<file path="src/rtl/bram_bubble_sorter.sv">
// -----------------------------------------------------------------------------
// bram_bubble_sorter
//
// In-place bubble sort engine that drives a single-port BRAM directly
// (1-cycle read latency). It reads each adjacent pair, compares the two
// values, and writes the pair back swapped when they are out of order.
// A pass with no swaps ends the sort early. The engine reports completion
// and the total number of swaps.
//
// Build option:
//   SORT_DESCEND_EN  when defined, swaps on a < b, so the result is
//                    descending. Undefined by default, which gives an
//                    ascending sort that swaps on a > b. Timing is the same
//                    in both builds.
//
// Parameters:
//   ADDR_WIDTH  BRAM address width; all DEPTH = 2**ADDR_WIDTH entries are sorted
//   DATA_WIDTH  element width; elements are compared as unsigned values
//
// Ports:
//   clk         rising-edge clock
//   rst         asynchronous, active-high reset
//   start       sort request; only sampled while idle
//   busy        high whenever the engine is not idle
//   done        one-cycle pulse when the sort completes
//   mem_we      BRAM write enable
//   mem_addr    BRAM address
//   mem_di      BRAM write data
//   mem_do      BRAM read data; valid the cycle after the address is presented
//   swap_count  swaps performed in the last/current sort; cleared on start
// -----------------------------------------------------------------------------
module bram_bubble_sorter #(
    parameter int ADDR_WIDTH = 3,
    parameter int DATA_WIDTH = 4
) (
    input  logic                    clk,
    input  logic                    rst,
    input  logic                    start,
    output logic                    busy,
    output logic                    done,
    output logic                    mem_we,
    output logic [ADDR_WIDTH-1:0]   mem_addr,
    output logic [DATA_WIDTH-1:0]   mem_di,
    input  logic [DATA_WIDTH-1:0]   mem_do,
    output logic [2*ADDR_WIDTH-1:0] swap_count
);

    localparam int DEPTH = 2 ** ADDR_WIDTH;
    localparam logic [ADDR_WIDTH-1:0] LAST_PAIR = ADDR_WIDTH'(DEPTH - 1);
    localparam logic [ADDR_WIDTH-1:0] ONE       = ADDR_WIDTH'(1);

    typedef enum logic [2:0] {
        S_IDLE,
        S_RD_A,
        S_RD_B,
        S_CMP,
        S_WR_A,
        S_WR_B,
        S_DONE
    } state_t;

    state_t                state, state_next;
    logic [ADDR_WIDTH-1:0] i;        // index of the left element of the pair
    logic [ADDR_WIDTH-1:0] limit;    // number of pairs compared in this pass
    logic [DATA_WIDTH-1:0] a, b;     // left / right operand
    logic                  swapped;  // a swap happened earlier in this pass

    logic swap_cond;
    logic more_pairs;
    logic pass_swapped;
    logic end_sort;
    logic advance;

    // The right operand arrives on mem_do during CMP, in the same cycle it
    // is registered into b, so the compare uses mem_do directly.
`ifdef SORT_DESCEND_EN
    assign swap_cond = (a < mem_do);
`else
    assign swap_cond = (a > mem_do);
`endif

    // Compare in ADDR_WIDTH+1 bits so that i+1 cannot wrap.
    assign more_pairs = ({1'b0, i} + (ADDR_WIDTH + 1)'(1)) < {1'b0, limit};

    // swapped is only written at the end of WR_B. A swap on the last pair of
    // a pass must still count, so the swap in flight is included here.
    assign pass_swapped = swapped || (state == S_WR_B);
    assign end_sort     = !pass_swapped || (limit == ONE);
    assign advance      = ((state == S_CMP) && !swap_cond) || (state == S_WR_B);

    // ---------------------------------------------------------------- state
    // NOTE: sequential state uses non-blocking assignments (<=), so every
    // flop samples its pre-edge value no matter how the blocks are ordered.
    always_ff @(posedge clk or posedge rst) begin
        if (rst) begin
            state <= S_IDLE;
        end else begin
            state <= state_next;
        end
    end

    // ----------------------------------------------------------- next state
    always_comb begin
        // NOTE: assign a default first in combinational blocks. Any path that
        // leaves a signal unassigned would infer a latch.
        state_next = state;
        case (state)
            S_IDLE: if (start) state_next = S_RD_A;
            S_RD_A: state_next = S_RD_B;
            S_RD_B: state_next = S_CMP;
            S_CMP: begin
                if (swap_cond)       state_next = S_WR_A;
                else if (more_pairs) state_next = S_RD_A;
                else if (end_sort)   state_next = S_DONE;
                else                 state_next = S_RD_A;
            end
            S_WR_A: state_next = S_WR_B;
            S_WR_B: begin
                if (more_pairs)    state_next = S_RD_A;
                else if (end_sort) state_next = S_DONE;
                else               state_next = S_RD_A;
            end
            S_DONE:  state_next = S_IDLE;
            default: state_next = S_IDLE;
        endcase
    end

    // -------------------------------------------------------------- outputs
    always_comb begin
        mem_we   = 1'b0;
        mem_addr = '0;
        mem_di   = '0;
        case (state)
            S_RD_A: mem_addr = i;
            S_RD_B: mem_addr = i + ONE;
            S_WR_A: begin
                mem_we   = 1'b1;
                mem_addr = i;
                mem_di   = b;
            end
            S_WR_B: begin
                mem_we   = 1'b1;
                mem_addr = i + ONE;
                mem_di   = a;
            end
            default: ;
        endcase
    end

    assign busy = (state != S_IDLE);
    assign done = (state == S_DONE);

    // ------------------------------------------------------------- datapath
    always_ff @(posedge clk or posedge rst) begin
        if (rst) begin
            i          <= '0;
            limit      <= LAST_PAIR;
            a          <= '0;
            b          <= '0;
            swapped    <= 1'b0;
            swap_count <= '0;
        end else begin
            case (state)
                S_IDLE: begin
                    if (start) begin
                        i          <= '0;
                        limit      <= LAST_PAIR;
                        swapped    <= 1'b0;
                        swap_count <= '0;
                    end
                end
                S_RD_B: a <= mem_do;
                S_CMP:  b <= mem_do;
                S_WR_B: begin
                    swapped    <= 1'b1;
                    swap_count <= swap_count + 1'b1;
                end
                default: ;
            endcase

            // Pair advance. A new pass clears swapped, and because this
            // assignment comes after the one in WR_B, the clear takes effect.
            if (advance) begin
                if (more_pairs) begin
                    i <= i + ONE;
                end else if (!end_sort) begin
                    limit   <= limit - ONE;
                    i       <= '0;
                    swapped <= 1'b0;
                end
            end
        end
    end

endmodule

</file>
<file path="config.mk">
export PLATFORM = asap7
export DESIGN_NAME = bram_bubble_sorter
export DESIGN_NICKNAME = d
export VERILOG_FILES = /design/src/rtl/bram_bubble_sorter.sv
export SDC_FILE = /design/constraint.sdc
export NUM_CORES = 1
export LEC_CHECK = 0
export ABC_AREA = 1
export BUFFER_PORTS_ARGS = -buffer_cell BUFx2_ASAP7_75t_R
export CORE_AREA = 1 1 8.4 8.6
export CORNER = BC
export CTS_CLUSTER_DIAMETER = 30
export DETAILED_ROUTE_END_ITERATION = 7
export DIE_AREA = 0 0 9.4 9.6
export GPL_ROUTABILITY_DRIVEN = 0
export HOLD_SLACK_MARGIN = 15.0
export MAX_ROUTING_LAYER = M5
export PLACE_DENSITY = 0.75
export SLEW_MARGIN = 20
export SYNTH_ARGS = -nofsm -noshare
export SYNTH_HDL_FRONTEND = slang
export SYNTH_SLANG_ARGS = --single-unit
</file>
<file path="constraint.sdc">
# times in ps, capacitances in fF
create_clock -name clk -period 510 [get_ports clk]
set_input_delay 25.5 -clock clk [delete_from_list [all_inputs] [get_ports clk]]
set_output_delay 25.5 -clock clk [all_outputs]
set_load 5 [all_outputs]
</file>
# Yosys cells after proc, flatten, opt, wreduce, memory -nomap -nowiden
# Cells that the tools add are included.
# totals
regBits	24
in_bits	7
out_inout_bits	16
elab_cells	59
# classes
n_addsub	4
magnitude_cmp	2
eq_ne	8
n_mux	25
reduce_logical	13
# ops
operator	count
two-way mux 3 bit	14
case mux 3 bit (6 select lines)	1
case mux 6 bit (2 select lines)	1
equality test 3 bit (second input constant)	3
case mux 4 bit (2 select lines)	1
adder 6 x 1 -> 6 bit (second input constant)	1
equality test 3 x 1 -> 1 bit (second input constant)	2
equality test 3 x 2 -> 1 bit (second input constant)	2
two-way mux 6 bit	1
case mux 3 bit (2 select lines)	1
OR reduction 2 bit	3
two-way mux 1 bit	5
adder 3 x 1 -> 4 bit (second input constant)	1
greater-than comparator 4 bit	1
less-than comparator 4 x 3 -> 1 bit	1
adder 3 x 1 -> 3 bit (second input constant)	1
logical NOT 3 bit	1
logical OR 1 bit	3
nonzero test 3 bit	1
subtractor 3 x 1 -> 3 bit (second input constant)	1
logical NOT 1 bit	2
!= test 2 bit (second input constant)	1
case mux 1 bit (2 select lines)	1
AND reduction 2 bit	1
2 further kinds	2

# Longest topological paths before layout
# Gate-level depths: netlist of run 1.
# logic_depth
word_depth	8
mapped_depth	10
mapped_depth_nobuf	9

# Least setup slack after synthesis of run 1
# No wires, ideal clock.
# synth_path
kind	register -> register
from	reg limit[0]
to	reg limit[1]
setup_time_ps	15.1
t_arrival_ps	174.4
required_ps	494.9
slack_ps	320.5
stages_incl_launch_ff	10
path_buffers	0
period_less_slack_ps	189.5
cell_sequence	DFFASRHQNx1 > INVx1 > NOR2x1 > OAI21x1 > NAND2x1 > AOI21x1 > INVx4 > NAND2x2 > NOR2x2 > OAI21x1
# synth_via
elab_chain_len	5
elab_cells_between_ends	7
cone_classes	add/sub: 1; order compare: 1; eq/ne: 1; mux: 3; reduce/logical: 1
# synth_rtl
element	line	source
start: declaration	64	logic [ADDR_WIDTH-1:0] limit;
start signal: assignment	187	limit <= limit - ONE;
branches (longest 3 deep; another with subtractor 3 x 1 -> 3 bit)	--	
two-way mux 3 bit *	184	if (more_pairs) begin
two-way mux 3 bit *	183	if (advance) begin
# Mark *: on every way between the ends.
# A chain may end at the register's enable or synchronous reset.

# Final worst setup path of run 1
# layout_path
from	reg state[1]
to	out mem_addr[2]
# layout_via
elab_chain_len	3
elab_cells_between_ends	7
cone_classes	eq/ne: 4; mux: 1; reduce/logical: 2
# layout_rtl
element	line	source
start: declaration	62	state_t state, state_next;
start signal: assignment	98	state <= state_next;
equality test 3 bit (tied with other cells)	133	case (state)
OR reduction 2 bit (no line)	--	
case mux 3 bit (2 select lines) *	133	
end: declaration	42	output logic [ADDR_WIDTH-1:0] mem_addr,
# Mark *: on every way between the ends. The rest lies on a longest branch, timed or not.

==> results.json, run 1 <==
{
  "placementRows": 27,
  "cts_root_buffer": "BUFx2",
  "drt_iter0_markers": 46,
  "p_leak_uw": 0.01382,
  "skew_ps": 4.429,
  "peakVddDrop_mv": 2.406,
  "crit_arrival_ps": 222,
  "clkSinkCount": 24,
  "avgSynthCellArea_um2": 0.1301,
  "hp-class": "input pin to async pin",
  "first_pass_iters": 4,
  "portBuffers": 22,
  "h-tree-depth": 1,
  "synth_warnings": 1,
  "cts_made_buffers": 3,
  "dp_hpwl_um": 320,
  "post-route-min-period_ps": 247.3,
  "wl_um": 412,
  "dieHeight_um": 9.600,
  "cts_tree": "done",
  "vias_per_cell": 5.748,
  "wl_per_cell_um": 1.421,
  "critical_path_class": "flip-flop to primary output",
  "final_util": 0.5291,
  "layout-drive-gt1-share": 0.2415,
  "slew_headroom": 0.5060,
  "clk_latency_ps": 38,
  "clockBufferDepth": 2,
  "synth_seq_area_share": 0.3821,
  "track_usage": 0.07807,
  "reg2reg_slack_ps": 283,
  "diodes": 0,
  "synthCells": 183,
  "reg2reg_from": "state[0]",
  "dpl.cell_count": 276,
  "nets": 244,
  "vias": 1667,
  "crit_required_ps": 485,
  "synthDistinctLibCells": 27,
  "worstMarginPinSlew_ps": 158.1,
  "cts.clk_slew.worst_paths_ps": 33,
  "final_cells": 290,
  "fin_setup_tns_ps": 0,
  "drv_slew": 0,
  "die-width_um": 9.400,
  "max_freq_mhz": 4043,
  "drtAntennaViolNets": 0,
  "ys_ff_latch": 24,
  "grt_overflow": 0,
  "setup_violations": 0,
  "worstSetupStartpointType": "flip-flop",
  "grt_max_degree": 25,
  "ioPinCount": 23,
  "grt_pass1_wl_um": 686,
  "die_area_um2": 90.24,
  "cp-end-kind": "primary output",
  "syn2layout_area_growth_pct": 18.98,
  "synth_area_um2": 23.81,
  "grt_pass1_vias": 1591,
  "maxCapViolCount": 0,
  "finalHoldViolations": 0,
  "fillCellCount": 300,
  "power_density_nw_per_um2": 12920,
  "min_period_over_period": 0.4850,
  "drc_errors": 0,
  "cts_setup_buffers": 0,
  "core_area_um2": 53.54,
  "whs_ps": 18.51,
  "critical_path.max_fanout": 10,
  "reg2reg_depth": 7,
  "rr_endpoint": "i[0]",
  "start_util": 0.4447,
  "status": "finished, final reports clean",
  "grt_setup_unrepaired": "false"
}
Yosys cell counts:
master       instances  area, um2
AND2x2               3     0.2624
AND3x1               7     0.6124
AND4x1               2     0.2041
AO21x1              15      1.312
AO22x1               6     0.7873
AO32x1               2     0.2333
AOI21x1              7     0.8165
BUFx2                1    0.07290
BUFx3                2     0.1750
BUFx6f               3     0.4374
DFFASRHQNx1         24      9.098
INVx1               30      1.312
INVx2                5     0.2916
INVx3                1    0.07290
INVx4                1    0.08748
MAJx2                1     0.1312
NAND2x1             15      1.312
NAND2x2              2     0.2916
NAND3x1              6     0.9623
NOR2x1              23      2.012
NOR2x2               4     0.5832
NOR3x1               1     0.1604
OA21x2               2     0.2041
OAI21x1             16      1.866
OAI22x1              1     0.1458
TIEHIx1              1    0.04374
XOR2x2               2     0.3208
cells in the final DEF (no fill, tap or decap), types with 2 or more instances in the layout:
cell type and n:
INVx1 30, OAI21x1 16, NAND2x1 15, AO22x1 6
AND3x1 7, XOR2x2 2, AOI21x1 7, DFFASRHQNx1 24
AND4x1 2, NOR2x1 23, AO32x1 2, AND2x2 3
NAND3x1 6, TIEHIx1 24, INVx2 5, INVx3 2
OA21x2 2, BUFx2 35, AO21x1 15, NOR2x2 4
NAND2x2 2
logic make-up (layout without fill, tap and decap cells):
| logic type | after synthesis | count (layout) | synth area share |
|---|---|---|---|
| DFF | 24 | 24 | 0.3821 |
| xor gates and xnor gates | 2 | 2 | 0.01347 |
| and+or+nand+nor | 63 | 63 | 0.2688 |
| buffers and inverters | 43 | 73 | 0.1029 |
| AOI/OAI and AO/OA | 49 | 49 | 0.2254 |
| other | 1 | 24 | 0.001837 |
| adders and majority gates | 1 | 1 | 0.005511 |
area by class of cell:
class	instances	area, um2	area share
tap	54	1.575	0.05558
clock inverter	1	0.07290	0.002573
multi-input combinational	115	12.22	0.4313
clock buffer	3	0.2187	0.007720
timing repair buffer	32	2.333	0.08235
sequential	24	9.098	0.3212
tie	24	1.050	0.03706
inverter	37	1.764	0.06227
power by group:
group | internal (uW) | switching (uW) | leakage [uW]
combinational | 76.6 | 132 | 0.0110
sequential | 92.1 | 32.8 | 0.00267
clock | 9.24 | 23.1 | 0.000179
metal layers:
metal	track usage	vias up	routed length, um
M7	-	-	0
M5	0.02337	0	15
M1	-	665	-
M6	-	0	0
M3	0.1237	69	208
M4	0.009124	14	27
M2	0.1347	919	160
worst max-delay path by stage:
stage          cells past startpoint  slack, ps     start     endpoint
2_1_floorplan                      9        321  limit[0]     limit[1]
3_3_place_gp                       7        292  state[1]         i[1]
3_5_place_dp                       7        288  state[0]         i[0]
4_1_cts                            5        264  state[1]  mem_addr[2]
5_1_grt                            5        256  state[1]  mem_addr[2]
6_report                           5        263  state[1]  mem_addr[2]
state kept, by name, summed over array words and instances (netlist names):
| signal | flops |
|---|---|
| swapped | 1 |
| b | 4 |
| limit | 3 |
| i | 3 |
| swap_count | 6 |
| a | 4 |
| state | 3 |
what timing repair did:
action / CTS / global route
hold buffers: 10 / 0
resized for setup: 0 / 0
hold endpoints to repair: 9 / 0
stage by stage:
step / instance area (um2) / setup slack (ps) / total power, uW
after floorplan: 24.82 / 320.5 / 317.8
after global placement: 27.31 / 292.3 / 331.5
after detailed placement: 27.31 / 288.4 / 333.6
after CTS: 28.33 / 263.6 / 368.0
after global routing: 28.33 / 256.5 / 380.7
final: 28.33 / 262.7 / 366.0
worst max-delay path: stages, from the launching register on:
cell         delay [ps]
DFFASRHQNx1          59
INVx2                18
AND3x1               47
AO21x1               23
AO22x1               17
BUFx2                19
Power figures use the tool's default switching activity.
==> run 2, diff against run 1 <==
- ABC_AREA: 1 -> 0
- CORE_AREA: 1 1 8.4 8.6 -> 1 1 8.1 8.3
- DIE_AREA: 0 0 9.4 9.6 -> 0 0 9.1 9.3
- PLACE_DENSITY: 0.75 -> 0.77
- clock period: 510 -> 220 ps (I/O delays scaled with it)
==> results.json, run 2 <==
{
  "cts.clk_slew.worst_paths_ps": 30,
  "final_cell_mix": "BUFx2, DFFASRHQNx1, TIEHIx1",
  "post_synth_xor_area_fraction": 0.03691,
  "synthTopCellsByArea": "DFFASRHQNx1, OA21x2, NAND2x1, OA211x2, INVx1",
  "min_period_over_period": 1.024,
  "largest_reg_flops": 6,
  "rr_endpoint": "limit[0]",
  "cts_root_buffer": "BUFx2",
  "p_leak_uw": 0.01533,
  "h-tree-depth": 1,
  "synth_seq_area_share": 0.4188,
  "synth_comb_area_leader": "compound AO/OA/AOI/OAI gates",
  "track_usage": 0.08649,
  "synth_top_area_frac": 0.4188,
  "reg2reg_slack_ps": 12,
  "skew_ps": 3.374,
  "cts_tree": "done",
  "grt_setup_unrepaired": "true",
  "placementRows": 26,
  "yosys-top-cells-count": "DFFASRHQNx1, INVx1, NAND2x1",
  "die-width_um": 9.100,
  "power_uw": 968.0,
  "peakVddDrop_mv": 6.954,
  "reg2reg_depth": 7,
  "top_regs": "swap_count: 6 flops, a: 4 flops, b: 4 flops",
  "ioPinCount": 23,
  "diodes": 0,
  "critical_path.max_fanout": 5,
  "endpoint": "mem_addr[2]",
  "vias": 1731,
  "power_density_nw_per_um2": 34140,
  "dieHeight_um": 9.300,
  "core_area_um2": 49.66,
  "fin_setup_tns_ps": -5.231,
  "setup_violations": 1,
  "grt_max_degree": 19,
  "grt_overflow": 0,
  "clkSinkCount": 24,
  "drt_iter0_markers": 21,
  "nets": 247,
  "first_pass_iters": 3,
  "startpoint": "state[0]",
  "synth_warnings": 1,
  "synthDistinctLibCells": 31,
  "portBuffers": 22,
  "post-route-min-period_ps": 225.2,
  "grt_pass1_vias": 1668,
  "synthFlopType": "DFFASRHQNx1",
  "drv_slew": 0,
  "fillCellCount": 272,
  "crit_arrival_ps": 214,
  "slew_headroom": 0.6211,
  "worstSetupStartpointType": "flip-flop",
  "status": "finished, violations left",
  "max_freq_mhz": 4440,
  "violations": "negative setup slack",
  "cts_made_buffers": 3,
  "maxCapViolCount": 0,
  "synth-simple-area-share": 0.2114,
  "fin_ws_ps": -5.231,
  "die_area_um2": 84.63,
  "worstMarginPinSlew_ps": 121.3,
  "ys_ff_latch": 24,
  "synth_most_common_cell": "DFFASRHQNx1",
  "reg2reg_from": "state[0]",
  "wl_per_cell_um": 1.472,
  "ys_async_sr_fraction": 1.000,
  "grt_pass1_wl_um": 729,
  "synthCells": 160,
  "avgSynthCellArea_um2": 0.1358,
  "largest_register": "swap_count",
  "cp-end-kind": "primary output",
  "start_util": 0.4375,
  "syn2layout_area_growth_pct": 30.54,
  "vias_per_cell": 5.969,
  "critical_path_class": "flip-flop to primary output",
  "synth_top_area_cell": "DFFASRHQNx1",
  "synthAdderAreaFrac": 0,
  "clockBufferDepth": 2,
  "drtAntennaViolNets": 0,
  "drc_errors": 0,
  "layout-drive-gt1-share": 0.4622,
  "dp_hpwl_um": 310.4,
  "crit_required_ps": 209,
  "synth_compound_area_frac": 0.2604,
  "finalHoldViolations": 0,
  "clk_latency_ps": 36,
  "final_common_cell": "BUFx2",
  "wl_um": 427,
  "synth_area_um2": 21.72,
  "hp-class": "input pin to async pin"
}
==> run 2: changes by cell type after synthesis, moves of 4 or more <==
cell     delta
NOR2x1     -19
OA21x2     +13
INVx1      -10
OAI21x1    -10
OA211x2     +8
OR3x1       +8
AO21x1      -7
AND2x2      +6
NAND3x1     -6
AO22x1      -4
AOI21x1     -4
INVx2       -4
NOR2x2      -4
==> run 2: how the worst min path moves through the flow <==
stage | endpoint | slack (ps)
6_report | a[2] | 23
5_1_grt | b[0] | 24
4_1_cts | a[3] | 15
3_5_place_dp | a[0] | 30
3_3_place_gp | a[0] | 30
2_1_floorplan | b[0] | 16
==> run 2: cell type report <==
type | instances | area [um2] | share of cell area
timing repair buffer | 57 | 4.389 | 0.1548
tie | 24 | 1.050 | 0.03702
inverter | 22 | 1.021 | 0.03599
multi-input combinational | 108 | 11.07 | 0.3902
tap | 52 | 1.516 | 0.05347
clock buffer | 3 | 0.2187 | 0.007712
sequential | 24 | 9.098 | 0.3208
==> run 2: power breakdown <==
group / switching, uW / internal, uW / leakage (uW) / total [uW]
Sequential: 65.9 / 228 / 0.00275 / 294
Combinational: 296 / 310 / 0.0124 / 606
Clock: 49.1 / 18.8 / 0.000130 / 67.8
==> run 2: per-layer routing <==
layer  vias to the layer above  routed length (um)  track usage
M7                           -                   0            -
M6                           0                   0            -
M5                           0                  14      0.02753
M4                          14                  27      0.01358
M3                          67                 221       0.1354
M2                         973                 164       0.1470
M1                         677                   -            -
==> run 2: what timing repair did <==
| action | CTS | global route |
|---|---|---|
| endpoints found under the hold margin | 29 | 1 |
| endpoints found under the setup margin | 2 | 2 |
| hold buffers | 20 | 1 |
| pin swaps | 2 | 3 |
| resized for setup | 4 | 0 |
| setup buffers | 4 | 2 |
==> run 2: kinds of logic (layout without fill, tap and decap cells) <==
logic type	after synthesis	count (layout)
other cells	1	24
compound gates	51	51
flops	24	24
simple gates	52	52
xor+xnor	5	5
buf+inv	27	82
==> run 2: per-stage QoR <==
stage               utilization  std cells  hold slack (ps)  cell area [um2]  worst slack [ps]
detailed placement       0.5241        260            30.43            26.03             18.10
floorplan                     -        183            15.88            22.73             25.33
finish                   0.5711        290            22.79            28.36            -5.231
CTS                      0.5661        287            15.40            28.11            -8.286
global placement         0.5241        260            30.32            26.03             23.41
global route             0.5711        290            24.01            28.36            -11.59
==> run 2: critical path: stages (launching register included) <==
cell and delay, ps:
DFFASRHQNx1 55, BUFx3 19, INVx2 5, OR3x1 23, AND2x2 20, OR4x1 28, OAI21x1 7, BUFx3 18
==> run 3, diff against run 2 <==
- CORE_AREA: 1 1 8.1 8.3 -> 1 1 7.7 7.9
- DIE_AREA: 0 0 9.1 9.3 -> 0 0 8.7 8.9
- PLACE_DENSITY: 0.77 -> 0.84
- TNS_END_PERCENT: unset -> 10
==> results.json, run 3 (synthesized netlist as in run 2, its figures left out) <==
{
  "peakVddDrop_mv": 6.838,
  "top_regs": "swap_count: 6 flops, a: 4 flops, b: 4 flops",
  "cts_made_buffers": 3,
  "ff_latch_area_um2": 9.098,
  "track_usage": 0.09095,
  "nets": 247,
  "grt_pass1_vias": 1652,
  "crit_required_ps": 209,
  "hp-class": "input pin to flip-flop",
  "vias_per_cell": 5.962,
  "p_leak_uw": 0.01532,
  "grt_pass1_wl_um": 704,
  "layout-drive-gt1-share": 0.4644,
  "fin_ws_ps": -2.232,
  "dieHeight_um": 8.900,
  "die_area_um2": 77.43,
  "cp-end-kind": "primary output",
  "post-route-min-period_ps": 222.2,
  "dp_hpwl_um": 299.6,
  "drtAntennaViolNets": 0,
  "worstMarginPinSlew_ps": 89.22,
  "critical_path.max_fanout": 4,
  "max_freq_mhz": 4500,
  "timing.critical_path.mode_cell": "BUFx3",
  "min_period_over_period": 1.010,
  "cp_top_family": "simple AND/OR/NAND/NOR gates",
  "start_util": 0.4845,
  "vias": 1723,
  "drt_iter0_markers": 39,
  "grt_max_degree": 15,
  "largest_register": "swap_count",
  "finalHoldViolations": 0,
  "portBuffers": 22,
  "worstSetupStartpointType": "flip-flop",
  "slew_headroom": 0.7212,
  "clkSinkCount": 24,
  "crit_arrival_ps": 211,
  "placementRows": 25,
  "final_util": 0.6325,
  "maxCapViolCount": 0,
  "cp_cell_sequence": "BUFx3 > INVx2 > OR3x1 > AND2x2 > OR4x1 > OAI21x1 > BUFx3",
  "core_area_um2": 44.83,
  "final_common_cell": "BUFx2",
  "drv_slew": 0,
  "first_pass_iters": 4,
  "wl_per_cell_um": 1.415,
  "final_cells": 289,
  "ioPinCount": 23,
  "die-width_um": 8.700,
  "violations": "negative setup slack",
  "clk_latency_ps": 38,
  "skew_ps": 4.482,
  "largest_reg_flops": 6,
  "wl_um": 409,
  "crit_buf_inv": 3,
  "dpl.cell_count": 258,
  "final_cell_mix": "BUFx2, DFFASRHQNx1, TIEHIx1",
  "cp_slowest_stage_delay_ps": 54,
  "power_density_nw_per_um2": 34160,
  "syn2layout_area_growth_pct": 30.54,
  "drc_errors": 0,
  "diodes": 0,
  "cts_tree": "done",
  "clockBufferDepth": 2,
  "grt_setup_unrepaired": "true",
  "cts.clk_slew.worst_paths_ps": 30,
  "status": "finished, violations left",
  "fillCellCount": 238,
  "cts_root_buffer": "BUFx2",
  "cp_slowest_cell": "DFFASRHQNx1",
  "grt_overflow": 0,
  "critical_path_class": "flip-flop to primary output",
  "h-tree-depth": 1,
  "multi_input_area_um2": 11.07,
  "setup_violations": 1
}
-- run 3: changes by cell type in the layout (fill, tap and decap cells not counted), sizes merged --
cell	before	now
INV	22	23
-- run 3: stage by stage --
step / TNS (ps) / hold WS, ps / setup slack [ps] / power (uW) / instance area (um2)
floorplan: 0 / 15.88 / 25.33 / 749.2 / 22.73
global placement: 0 / 30.14 / 23.47 / 834.0 / 25.97
detailed placement: 0 / 30.05 / 20.50 / 838.8 / 25.97
CTS: -6.024 / 17.92 / -6.024 / 960.2 / 28.26
global route: -9.732 / 17.32 / -9.637 / 1003 / 28.36
finish: -2.232 / 19.18 / -2.232 / 968.8 / 28.36
-- run 3: power by group --
| part | total (uW) | internal (uW) | leakage (uW) | switching (uW) |
|---|---|---|---|---|
| Combinational | 601 | 306 | 0.0124 | 295 |
| Sequential | 293 | 228 | 0.00275 | 64.8 |
| Clock | 74.7 | 21.4 | 0.000179 | 53.3 |
-- run 3: routing by layer --
metal / wire length [um] / global-route usage / share of wire / up-vias
M1: - / - / - / 678
M2: 158 / 0.1531 / 0.39 / 948
M3: 208 / 0.1466 / 0.51 / 81
M4: 29 / 0.01268 / 0.071 / 16
M5: 14 / 0.02551 / 0.034 / 0
M6: 0 / - / 0 / 0
M7: 0 / - / 0 / -
-- run 3: final timing paths --
| check | from | endpoint | slack (ps) | cells after the start |
|---|---|---|---|---|
| max in group asynchronous | rst | i[2] | 139 | 6 |
| max reg2reg | state[1] | limit[0] | 9 | 7 |
| min in group asynchronous | rst | a[1] | 23 | 5 |
| min reg2reg | swap_count[5] | swap_count[5] | 47 | 1 |
| max | state[0] | mem_addr[2] | -2 | 7 |
| min | start | state[0] | 19 | 4 |
-- run 3: tightest hold or removal path, cell delays in order --
cell and delay, ps:
BUFx2 10, BUFx2 12, BUFx2 15, OA211x2 22
-- run 3: layout make-up --
type / instances / share of cell area
tap: 50 / 0.05141
clock buffer: 3 / 0.007712
sequential: 24 / 0.3208
timing repair buffer: 57 / 0.1542
multi-input combinational: 108 / 0.3902
clock inverter: 1 / 0.002571
inverter: 22 / 0.03599
tie: 24 / 0.03702
-- run 3: repair_timing --
item	in CTS	in global routing
setup endpoints to repair	2	2
pin swaps	2	3
hold buffers	22	0
hold endpoints to repair	31	0
gates resized for setup	3	1
setup buffers	4	1
